==> src/rtl/seq_acorr_driver.sv <==
// -----------------------------------------------------------------------------
// seq_acorr_driver
//
// Front-end sequencer for the sequence-search correlator. It latches one
// candidate binary sequence S and issues one cyclic shift per cycle to the
// correlator: corr_a = S and corr_b = S rotated right by k, for
// k = 1..SEQ_WIDTH-1. The signed 8-bit score returned for each shift is
// folded into two merit figures: the sidelobe energy (sum of P_k^2) and the
// peak sidelobe magnitude (max |P_k|).
//
// Ports
//   clk     in   1          clock
//   rst     in   1          synchronous reset, active-high
//   start   in   1          one-cycle request to evaluate seq_in (IDLE only)
//   seq_in  in   SEQ_WIDTH  candidate sequence, sampled on an accepted start
//   busy    out  1          evaluation in progress (through the done cycle)
//   done    out  1          one-cycle pulse; energy/peak valid from here
//   corr_a  out  SEQ_WIDTH  correlator input a (latched sequence S)
//   corr_b  out  SEQ_WIDTH  correlator input b (S rotated right by k)
//   corr_z  in   8          correlator score, signed two's complement
//   energy  out  32         sum over k of P_k^2
//   peak    out  8          max over k of |P_k|
// -----------------------------------------------------------------------------
module seq_acorr_driver #(
   parameter int SEQ_WIDTH    = 8,
   parameter int CORR_LATENCY = 1
) (
   input  logic                  clk,
   input  logic                  rst,
   input  logic                  start,
   input  logic [SEQ_WIDTH-1:0]  seq_in,
   output logic                  busy,
   output logic                  done,
   output logic [SEQ_WIDTH-1:0]  corr_a,
   output logic [SEQ_WIDTH-1:0]  corr_b,
   input  logic signed [7:0]     corr_z,
   output logic [31:0]           energy,
   output logic [7:0]            peak
);

   localparam int KW = $clog2(SEQ_WIDTH);
   localparam logic [KW-1:0] K_LAST   = KW'(SEQ_WIDTH - 1);
   localparam logic [KW-1:0] CAP_LAST = KW'(SEQ_WIDTH - 2);

   typedef enum logic [1:0] {
      S_IDLE,
      S_ISSUE,
      S_DRAIN,
      S_DONE
   } state_t;

   state_t r_state;
   state_t w_next;

   // |z| as an 8-bit unsigned value; -128 maps to 128 without overflow.
   function automatic logic [7:0] abs8(input logic signed [7:0] z);
      logic [7:0] u;
      u = z;
      return z[7] ? (~u + 8'd1) : u;
   endfunction

   // Square of a magnitude; at most 128*128 = 16384, so 16 bits suffice.
   function automatic logic [15:0] sq16(input logic [7:0] m);
      return {8'd0, m} * {8'd0, m};
   endfunction

   // Rotate right by one: result[i] = v[(i+1) mod N].
   function automatic logic [SEQ_WIDTH-1:0] rotr1(input logic [SEQ_WIDTH-1:0] v);
      return {v[0], v[SEQ_WIDTH-1:1]};
   endfunction

   logic [SEQ_WIDTH-1:0]    r_corr_a;
   logic [SEQ_WIDTH-1:0]    r_corr_b;
   logic [KW-1:0]           r_k;
   logic [KW-1:0]           r_ncap;
   logic [CORR_LATENCY-1:0] r_vld_p;
   logic [31:0]             r_energy;
   logic [7:0]              r_peak;

   logic                    w_issue_p0;
   logic                    w_cap;
   logic [7:0]              w_mag_p1;
   logic [15:0]             w_sq_p1;

   // ---- stage p0: shift k is on corr_a/corr_b this cycle ----
   assign w_issue_p0 = (r_state == S_ISSUE);

   // ---- stage p1: the score for the shift issued CORR_LATENCY cycles ago ----
   assign w_cap    = r_vld_p[CORR_LATENCY-1];
   assign w_mag_p1 = abs8(corr_z);
   assign w_sq_p1  = sq16(w_mag_p1);

   always_ff @(posedge clk) begin
      if (rst) begin
         r_state <= S_IDLE;
      end else begin
         r_state <= w_next;
      end
   end

   always_comb begin
      w_next = r_state;
      busy   = 1'b1;
      done   = 1'b0;
      case (r_state)
         S_IDLE: begin
            busy = 1'b0;
            if (start) begin
               w_next = S_ISSUE;
            end
         end
         S_ISSUE: begin
            if (r_k == K_LAST) begin
               w_next = S_DRAIN;
            end
         end
         S_DRAIN: begin
            // r_ncap counts scores already taken; this capture is the last one.
            if (w_cap && (r_ncap == CAP_LAST)) begin
               w_next = S_DONE;
            end
         end
         S_DONE: begin
            done   = 1'b1;
            w_next = S_IDLE;
         end
         default: begin
            w_next = S_IDLE;
         end
      endcase
   end

   always_ff @(posedge clk) begin
      if (rst) begin
         r_corr_a <= '0;
         r_corr_b <= '0;
         r_k      <= '0;
         r_ncap   <= '0;
         r_vld_p  <= '0;
         r_energy <= '0;
         r_peak   <= '0;
      end else begin
         r_vld_p[0] <= w_issue_p0;
         for (int j = 1; j < CORR_LATENCY; j++) begin
            r_vld_p[j] <= r_vld_p[j-1];
         end

         if (w_cap) begin
            r_energy <= r_energy + {16'd0, w_sq_p1};
            if (w_mag_p1 > r_peak) begin
               r_peak <= w_mag_p1;
            end
            r_ncap <= r_ncap + KW'(1);
         end

         case (r_state)
            S_IDLE: begin
               if (start) begin
                  // corr_b is preloaded with shift 1 so it is presented in
                  // the very next cycle.
                  r_corr_a <= seq_in;
                  r_corr_b <= rotr1(seq_in);
                  r_k      <= KW'(1);
                  r_ncap   <= '0;
                  r_energy <= '0;
                  r_peak   <= '0;
               end
            end
            S_ISSUE: begin
               // Each further shift is one more rotation of the current
               // corr_b; after the last shift corr_a/corr_b simply hold.
               if (r_k != K_LAST) begin
                  r_corr_b <= rotr1(r_corr_b);
                  r_k      <= r_k + KW'(1);
               end
            end
            default: begin
            end
         endcase
      end
   end

   assign corr_a = r_corr_a;
   assign corr_b = r_corr_b;
   assign energy = r_energy;
   assign peak   = r_peak;

endmodule
==> config.mk <==
export PLATFORM = asap7
export DESIGN_NAME = seq_acorr_driver
export DESIGN_NICKNAME = d
export VERILOG_FILES = /design/src/rtl/seq_acorr_driver.sv
export SDC_FILE = /design/constraint.sdc
export NUM_CORES = 1
export LEC_CHECK = 0
export ABC_AREA = 1
export BUFFER_PORTS_ARGS = -buffer_cell BUFx2_ASAP7_75t_R
export CAP_MARGIN = 5
export CORE_MARGIN = 1.5
export CORE_UTILIZATION = 54
export CORNER = TC
export CTS_BUF_LIST = BUFx4_ASAP7_75t_R
export CTS_CLUSTER_SIZE = 10
export DETAILED_ROUTE_END_ITERATION = 10
export HOLD_SLACK_MARGIN = 15.0
export PLACE_DENSITY_LB_ADDON = 0.25
export SETUP_SLACK_MARGIN = 15.0
export SYNTH_ARGS = -nofsm -noshare
export SYNTH_HDL_FRONTEND = slang
export SYNTH_SLANG_ARGS = --single-unit
==> constraint.sdc <==
# times in ps, capacitances in fF
create_clock -name clk -period 1660 [get_ports clk]
set_clock_uncertainty 5 [all_clocks]
set_input_delay 166 -clock clk [delete_from_list [all_inputs] [get_ports clk]]
set_output_delay 166 -clock clk [all_outputs]
set_load 3 [all_outputs]
==> results of run 1 <==
where the power goes:
part / internal (mW) / switching (mW) / leakage, nW
registers: 0.0531 / 0.00376 / 14.4
logic: 0.0461 / 0.0555 / 60.6
clock network: 0.0122 / 0.0210 / 1.89
total: 0.111 / 0.0803 / 76.9
registers in the layout, summed over array words and instances, names as in the netlist:
register and count:
corr_a 8, energy 32, peak 8, r_ncap 3, corr_b 8, r_vld_p 1
r_k 3, r_state 2
area by class of cell:
cell class | count | area [um^2] | area share
Multi-Input combinational cell | 470 | 54.0 | 0.608
Timing Repair Buffer | 77 | 5.63 | 0.0633
Inverter | 138 | 6.11 | 0.0687
Sequential cell | 65 | 19.0 | 0.213
Tap cell | 88 | 2.57 | 0.0289
Clock inverter | 7 | 0.671 | 0.00755
Clock buffer | 9 | 0.919 | 0.0103
worst max-delay path, stage by stage:
cell and delay [ps]:
BUFx2 32, NOR2x1 33, NAND2x1 31, OAI21x1 22
NOR2x2 20, NOR2x2 23, NOR2x1 30, INVx1 24
FAx1 38, FAx1 69, FAx1 76, FAx1 94
AND2x2 41, INVx1 9, OA21x2 25, AOI21x1 15
NOR2x1 12, INVx1 13, AOI22x1 20, NAND2x1 16
AOI21x1 25, NOR2x2 19, OAI21x1 33, NAND2x2 27
NAND2x1 21, AND3x2 30
path summary, 6_finish.rpt:
check | cells past startpoint | to | slack, ps | startpoint
worst max-delay path | 26 | energy[17] | 735 | corr_z[0]
worst min-delay path | 1 | r_ncap[2] | 59 | r_ncap[2]
worst max register to register | 19 | energy[17] | 980 | energy[6]
worst min register to register | 1 | r_ncap[2] | 59 | r_ncap[2]
logic make-up (layout without fill, tap and decap cells):
| group | after synthesis | count (layout) | share of synthesized area |
|---|---|---|---|
| xor gates and xnor gates | 51 | 51 | 0.102 |
| DFF | 65 | 65 | 0.236 |
| buffers and inverters | 155 | 231 | 0.0931 |
| adders and majority gates | 24 | 24 | 0.0582 |
| and+or+nand+nor | 212 | 212 | 0.260 |
| AOI/OAI and AO/OA | 183 | 183 | 0.251 |
layout by cell type, fill, tap and decap left out, types with 16 or more instances in the layout:
master,n
INVx1,134
AND3x1,22
FAx1,21
NOR2x1,60
BUFx2,76
NAND2x1,50
OAI21x1,35
AND2x2,33
AO21x1,20
OA211x2,16
AOI21x1,29
DFFHQNx1,65
OA21x2,67
XOR2x2,43
per-layer routing:
| metal | up-vias | part of all wire |
|---|---|---|
| M7 | - | 0 |
| M6 | 0 | 0 |
| M2 | 3167 | 0.38 |
| M1 | 2308 | - |
| M3 | 306 | 0.48 |
| M5 | 0 | 0.028 |
| M4 | 51 | 0.11 |
metrics by stage:
| stage | hold slack [ps] | total power [mW] |
|---|---|---|
| 6_report | 58.7 | 0.192 |
| 2_1_floorplan | 55.5 | 0.150 |
| 5_1_grt | 61.7 | 0.199 |
| 4_1_cts | 58.7 | 0.192 |
| 3_5_place_dp | 57.6 | 0.161 |
| 3_3_place_gp | 57.5 | 0.159 |
==> run metrics, run 1 <==
IO Port Bufs=76; library cells used by synthesis=36; drt wl/cell=1.90 um; maximum vdd drop=622 uV; CTS max path bufs=2; max-cap violation count=0; syn nets=730; share of the synthesized area in the top cell type=0.236; post-route cell area=88.9 um^2; top cells by area, synth=DFFHQNx1 (24%), XOR2x2 (8.6%), OA21x2 (8.5%), INVx1 (7.3%), NOR2x1 (6.5%); P&R area growth vs syn=10.4%; diodes inserted=0; DRT antenna net count=0; M2 Track Usage GR=0.202; Leak Pwr=76.9 nW; status=complete, no violations; CTS Root Cell=BUFx4; DR pass1 iterations=4; CTS Buf Count=9; Hold-fix buffers, CTS=0; GRT Max-Usage Layer=M2; largest net degree at the start of global routing=44; gpl congestion=0.551; Pwr per Cell Area=2160 mW/mm^2; post-layout util=0.616; Sink Count=65; # DRC=0; Placed Instances=838; Post-Route Setup TNS=0 ps; DR WL M3=773 um; first-pass GRT wire length=2.67 mm; vias per cell=6.83; starting DRC count in detailed routing=99; M4 wire len=176 um; fin crit period=925 ps; fmax=1080 MHz; sequential element share of the synthesized area=0.236; Fillers=847; Final period util=0.557; Slew headroom=0.196; die area=231 um^2; GR Util M3=0.173; Max FO, Critical Path=11; mean post-synth cell area=0.117 um^2; die height=15.2 um; Clock transition at path regs=26 ps; final slew viol count=0; chip width=15.2 um; GRT Util Overall=0.0884; post-place instance area=87.3 um^2; Yosys warning count=1; Post-synth top flop=DFFHQNx1; top post-synthesis cells by count=INVx1 (134), OA21x2 (67), DFFHQNx1 (65), NOR2x1 (60), NAND2x1 (50); worst setup slack after layout=735 ps; M2 WL=623 um; fraction of layout cells with a size suffix above 1=0.373; htree depth=3; final hold vios=0; CP Data Required Time=1706 ps; TritonCTS clock tree=built; final net count=801; RSZ-0062 raised after global routing=no; M4 Track Usage GR=0.0313; Crit. End Element=register; Worst Hold Class=register to register; Seq cells post-synth=65; Final HPWL DP=1.29 mm; FFs w/ async S/R, synth=0; area leader, netlist=DFFHQNx1; core box area=144 um^2; Skew-Pair Late Insertion Delay=65 ps; most common cell in the netlist=INVx1; Place WS=662 ps; post-CTS sizing=0; Final Setup Violations=0; Worst-Margin Slew=257 ps; arrival time worst endpoint=970 ps; Ports=77; Final Non-Filler Cells=854; gr ovfl total=0; vias in the first global route=5559; kind of critical path=input pin to register; Post-CTS Setup Bufs=0; Post-Route WL=1.62 mm; CP startpoint kind=input pin; Initial Util=0.558; Vias=5832; # rows=44; cell area after synthesis=80.5 um^2; gate count after technology mapping=690
(Power assumes the default switching activity.)
==> run 2: changes to the inputs <==
- ABC_AREA: 1 -> 0
- clock period: 1660 -> 924 ps (I/O delays scaled with it)
==> run 2 against run 1 <==
Sequential cell count did not move; critical path depth decreased by 2; non-clock buffer count is 13 higher; critical endpoint is now energy[22]; largest cell class unchanged.
==> run metrics, run 2 <==
GRT Util Overall=0.0860 (-0.00248); Yosys warning count=1 (unchanged); gr ovfl total=0 (unchanged); starting DRC count in detailed routing=127 (+28%); Slew headroom=0.254 (+0.0586); maximum vdd drop=1090 uV (+75%); die area=215 um^2 (-7.1%); # rows=42 (-4.5%); Post-Route WL=1.48 mm (-8.5%); IO Port Bufs=76 (unchanged); Worst Hold Depth=2 (+1); fraction of layout cells with a size suffix above 1=0.422 (+0.0485); Sw Pwr=0.113 mW (+41%); area leader, netlist=DFFHQNx1; Combinational Power Share=0.508 (-0.022); post-layout util=0.624 (+0.00794); status=complete, no violations; commonest non-fill, non-tap cell in the layout=INVx1; DR pass1 iterations=4 (unchanged); CP Data Required Time=969 ps (-736 ps); vias in the first global route=5150 (-7.4%); final net count=713 (-11%); Clock power frac=0.190 (+0.017); Ports=77 (unchanged); Hold Startpoint=rst; largest net degree at the start of global routing=39 (-11%); fin crit period=858 ps; arrival time worst endpoint=903 ps (-67 ps); Sink Count=65 (unchanged); final slew viol count=0 (unchanged); CP startpoint kind=input pin; Post-synth top flop=DFFHQNx1; DR WL M3=768 um (-0.65%); fmax=1170 MHz; M2 WL=549 um (-12%); Crit. End Element=register; CTS max path bufs=2 (unchanged); Post-CTS Setup Bufs=0 (unchanged); chip width=14.7 um (-3.6%); FF-to-FF End=energy[22]; Internal=0.189 mW (+70%); FFs w/ async S/R, synth=0 (unchanged); Max FO, Critical Path=11 (unchanged); Seq cells post-synth=65 (unchanged); area of the multi-input gates=48.5 um^2 (-10%); Worst Hold Class=input pin to register; worst reg2reg setup slack=208 ps (-772 ps); die height=14.7 um (-3.6%); Place WS=-2.05 ps (-664 ps); top cells by area, synth=DFFHQNx1 (26%), XNOR2x2 (8.3%), OA211x2 (6.7%), FAx1 (5.8%), NAND2x1 (5.5%); max reg flops=32 (unchanged); top post-synthesis cells by count=INVx1 (89), DFFHQNx1 (65), NAND2x1 (46), OA211x2 (42), XNOR2x2 (38); most common cell in the netlist=INVx1; worst setup slack after layout=66.1 ps (-669 ps); most frequent cells in the layout=INVx1 (88), BUFx2 (76), DFFHQNx1 (65); Vias=5439 (-6.7%); Clock transition at path regs=26 ps (about the same); Final period util=0.928; Worst Hold End=r_state[0]; kind of critical path=input pin to register; gpl congestion=0.539 (-2.1%); Worst-Margin Slew=239 ps (-18.8 ps); Hold-fix buffers, CTS=0 (unchanged); max-cap violation count=0 (unchanged); Initial Util=0.557 (about the same); core box area=132 um^2 (-8.8%); Leak Pwr=72.2 nW (-6.1%); syn nets=638 (-13%); Final HPWL DP=1.13 mm (-13%); R2R depth=19 (unchanged); Skew-Pair Late Insertion Delay=66 ps (about the same); first-pass GRT wire length=2.41 mm (-9.8%); Final Setup Violations=0 (unchanged); Pwr per Cell Area=3680 mW/mm^2 (+71%); P&R area growth vs syn=11.9%; DRT antenna net count=0 (unchanged); post-CTS sizing=0 (unchanged); cell area after synthesis=73.4 um^2 (-8.8%); switch share=0.375 (-0.0443); CTS Root Cell=BUFx4; share of the synthesized area in the top cell type=0.258 (+0.0228); htree depth=3 (unchanged); diodes inserted=0 (unchanged); final hold vios=0 (unchanged); # DRC=0 (unchanged); Fillers=705 (-17%); TritonCTS clock tree=built; gate count after technology mapping=598 (-13%); vias per cell=7.14 (+4.5%); M4 wire len=124 um (-30%); sequential element share of the synthesized area=0.258 (+0.0228); worst r2r src=energy[3]; Reg power frac=0.302 (+0.005); drt wl/cell=1.94 um (+2.5%); register area=19.0 um^2 (unchanged); RSZ-0062 raised after global routing=no; mean post-synth cell area=0.123 um^2 (+5.2%); library cells used by synthesis=41 (+14%); CTS Buf Count=9 (unchanged)
==> run 2: cell types whose count changed in the layout (fill, tap and decap cells not counted), sizes merged, moves of 15 or more <==
cell and change:
NOR2 -49, OAI21 -17, OR3 +27, MAJ +15, BUF +15, INV -51, AOI21 -23, OA21 -52
OA211 +26, XNOR2 +36, XOR2 -29
==> run 2: per-layer routing <==
layer / vias up / share of wire / GRT usage
M3: 289 / 0.52 / 0.182
M6: 0 / 0 / 0
M1: 2103 / - / -
M2: 2991 / 0.37 / 0.182
M7: - / 0 / 0
M5: 0 / 0.027 / 0.0196
M4: 56 / 0.084 / 0.0330
==> run 2: critical path: stages <==
cell and delay, ps:
BUFx2 18, BUFx3 23, OR4x1 49, NAND3x1 38, NAND2x1 17, AND2x2 27, INVx1 15, FAx1 64
FAx1 78, XOR2x2 41, FAx1 56, INVx1 22, FAx1 35, MAJx2 48, OA221x2 33, OR2x2 27
MAJx2 29, OAI21x1 22, OA21x2 27, OA21x2 24, OAI21x1 14, MAJx2 48, OAI21x1 20, AND3x2 29
==> run 2: area by class of cell <==
| cell class | instances | area share |
|---|---|---|
| multi-input combinational | 418 | 0.591 |
| inverter | 89 | 0.0476 |
| clock buffer | 11 | 0.0137 |
| clock inverter | 5 | 0.00497 |
| timing repair buffer | 90 | 0.0824 |
| tap | 84 | 0.0298 |
| sequential | 65 | 0.231 |
==> run 2: kinds of logic (layout without fill, tap and decap cells) <==
family          Yosys count  in the layout  synth area share
xor+xnor                 58             58             0.128
buf+inv                 115            195            0.0815
simple gates            197            197             0.245
compound gates          124            124             0.197
fa+ha+maj                39             39            0.0906
flops                    65             65             0.258
==> run 2: worst max-delay path by stage <==
stage / start / slack (ps) / end
global route: corr_z[3] / 46 / energy[19]
CTS: corr_z[2] / 71 / energy[22]
detailed placement: corr_z[2] / -2 / energy[22]
finish: corr_z[2] / 66 / energy[22]
global placement: corr_z[2] / 10 / energy[19]
floorplan: corr_z[0] / 4 / energy[21]
==> run 2: per-stage QoR <==
step | cell area, um^2 | hold WS (ps) | TNS (ps) | cells | power (mW)
after floorplan | 73.7 | 51.4 | 0 | 598 | 0.229
after global placement | 80.6 | 53.2 | 0 | 746 | 0.247
after detailed placement | 80.6 | 54.3 | -2.05 | 746 | 0.249
after CTS | 82.1 | 49.2 | 0 | 762 | 0.304
after global routing | 82.1 | 47.1 | 0 | 762 | 0.314
final | 82.1 | 50.6 | 0 | 762 | 0.303
==> run 2: power by group through the flow <==
stage          clock network, mW  logic, mW  registers [mW]
2_1_floorplan                  0      0.135          0.0941
3_3_place_gp                   0      0.152          0.0949
3_5_place_dp                   0      0.154          0.0949
4_1_cts                   0.0580      0.154          0.0914
5_1_grt                   0.0610      0.161          0.0917
6_report                  0.0574      0.154          0.0914
==> run 3: changes to the inputs <==
- clock period: 924 -> 700 ps (I/O delays scaled with it)
==> run 3 against run 2 <==
The flow now finishes with violations (setup timing); final area increased by 11%; routed wire length grew 7.2%; cell count grew 12%; utilization grew 6.9 points; sequential power is 32% higher; worst hold slack lost 21 ps; combinational power rose by 68%; first-iteration DRC count is 12% higher; critical endpoint is now energy[19]; largest power group unchanged; highest routed layer unchanged.
==> run metrics, run 3 (same netlist as run 2, synthesis figures left out) <==
status=finished with violations; violated checks=setup timing; Hold-fix buffers, CTS=0 (unchanged); Leak Pwr=85.8 nW (+19%); GRT Util Overall=0.0932 (+0.00721); Slew headroom=0.248 (-0.00631); Clock transition at path regs=24 ps (-2 ps); CP startpoint kind=input pin; chip width=14.7 um (unchanged); final hold vios=0 (unchanged); R2R depth=17 (-2); final slew viol count=0 (unchanged); slowest CP cell=OR5x1; first-pass GRT wire length=2.62 mm (+8.7%); Post-Route WL=1.59 mm (+7.2%); # DRC=0 (unchanged); Final Setup Violations=19 (+19); Worst-Margin Slew=241 ps (+2.02 ps); CP cell instances=BUFx12f, OR5x1, NAND2x1, XNOR2x2, NAND2x2, XNOR2x2, XNOR2x2, FAx1, BUFx3, FAx1, FAx1, BUFx3, OR2x2, OAI21x1, AO221x1, AND5x1, OR4x1, MAJx2, AO221x2, AOI21x1, BUFx3, OR4x1, XNOR2x1, AND2x2; Ports=77 (unchanged); Worst Hold Depth=2 (unchanged); Skew-Pair Late Insertion Delay=64 ps (-2 ps); Pwr per Cell Area=4960 mW/mm^2 (+35%); max incr delay on CP=55 ps (-22 ps); vias per cell=6.87 (-3.8%); Crit path depth=24 (unchanged); gpl congestion=0.566 (+5.0%); fraction of layout cells with a size suffix above 1=0.495 (+0.0730); final net count=807 (+13%); gr ovfl total=0 (unchanged); DR pass1 iterations=4 (unchanged); CTS Root Cell=BUFx4; post-layout util=0.693 (+0.0694); # rows=42 (unchanged); core box area=132 um^2 (unchanged); P&R area growth vs syn=24.4%; fmax=1300 MHz; drt wl/cell=1.86 um (-4.5%); Place WS=-166 ps (-164 ps); commonest non-fill, non-tap cell in the layout=BUFx3; CP top delay family=simple AND/OR/NAND/NOR gates; Final HPWL DP=1.25 mm (+11%); diodes inserted=0 (unchanged); TritonCTS clock tree=built; DRT antenna net count=0 (unchanged); Vias=5877 (+8.1%); max reg flops=32 (unchanged); IO Port Bufs=76 (unchanged); htree depth=3 (unchanged); CP Data Required Time=745 ps (-224 ps); vias in the first global route=5550 (+7.8%); arrival time worst endpoint=812 ps (-91 ps); worst setup slack after layout=-66.9 ps (-133 ps); max-cap violation count=0 (unchanged); fin crit period=767 ps; Sink Count=65 (unchanged); Final period util=1.10; Max FO, Critical Path=4 (-7); maximum vdd drop=2800 uV (+160%); most frequent cells in the layout=BUFx3 (104), INVx1 (87), BUFx2 (72); Initial Util=0.557 (unchanged); die height=14.7 um (unchanged); Worst Hold Class=input pin to register; CTS max path bufs=2 (unchanged); die area=215 um^2 (unchanged); Crit. End Element=register; CTS Buf Count=9 (unchanged); Buf+Inv Stages, Crit Path=4 (unchanged); starting DRC count in detailed routing=142 (+12%); largest net degree at the start of global routing=39 (unchanged); kind of critical path=input pin to register; RSZ-0062 raised after global routing=yes
[run 3: cell types whose count changed in the layout (fill, tap and decap cells not counted), moves of 2 or more]
cell,delta
INVx4,+3
BUFx2,-4
BUFx3,+90
BUFx12f,+2
BUFx4f,+2
BUFx6f,+3
[run 3: timing repair]
action,CTS,global route
pin swaps,42,23
setup endpoints to repair,20,21
cloned,1,0
resized for setup,15,5
setup buffers,9,2
[run 3: final timing paths]
kind / start / end / slack, ps
worst max register to register: energy[7] / energy[19] / 29
worst min register to register: corr_b[6] / corr_b[6] / 56
worst min-delay path: rst / r_state[0] / 29
worst max-delay path: corr_z[1] / energy[19] / -67
[run 3: power by group]
| part | total [mW] | switching (mW) | internal, mW |
|---|---|---|---|
| logic | 0.258 | 0.113 | 0.145 |
| clock network | 0.0741 | 0.0431 | 0.0310 |
| registers | 0.121 | 0.00461 | 0.116 |
| total | 0.453 | 0.161 | 0.292 |
[run 3: cell type report]
type,count,area [um^2]
clock inverters,5,0.394
flip-flops and latches,65,19.0
well taps,84,2.45
multi-input cells,419,48.8
clock buffers,11,1.12
fillers,713,40.4
repair buffers,183,15.5
inverters,89,3.95
[run 3: per-layer routing]
| metal | up-vias | routed length [um] | track usage |
|---|---|---|---|
| M2 | 3195 | 598 | 0.210 |
| M6 | 0 | 0 | 0 |
| M4 | 49 | 154 | 0.0261 |
| M5 | 0 | 30 | 0.0227 |
| M7 | - | 0 | 0 |
| M1 | 2293 | - | - |
| M3 | 340 | 804 | 0.193 |
[run 3: per-stage QoR]
step | std cells | power, mW | hold WS [ps] | area [um^2] | TNS [ps]
3_3_place_gp | 829 | 0.369 | 53.4 | 88.0 | -2580
2_1_floorplan | 598 | 0.303 | 51.4 | 73.7 | -3533
6_report | 856 | 0.453 | 29.4 | 91.3 | -972
4_1_cts | 854 | 0.452 | 27.7 | 90.8 | -999
3_5_place_dp | 829 | 0.372 | 54.8 | 88.0 | -2826
5_1_grt | 856 | 0.471 | 28.2 | 91.3 | -1441
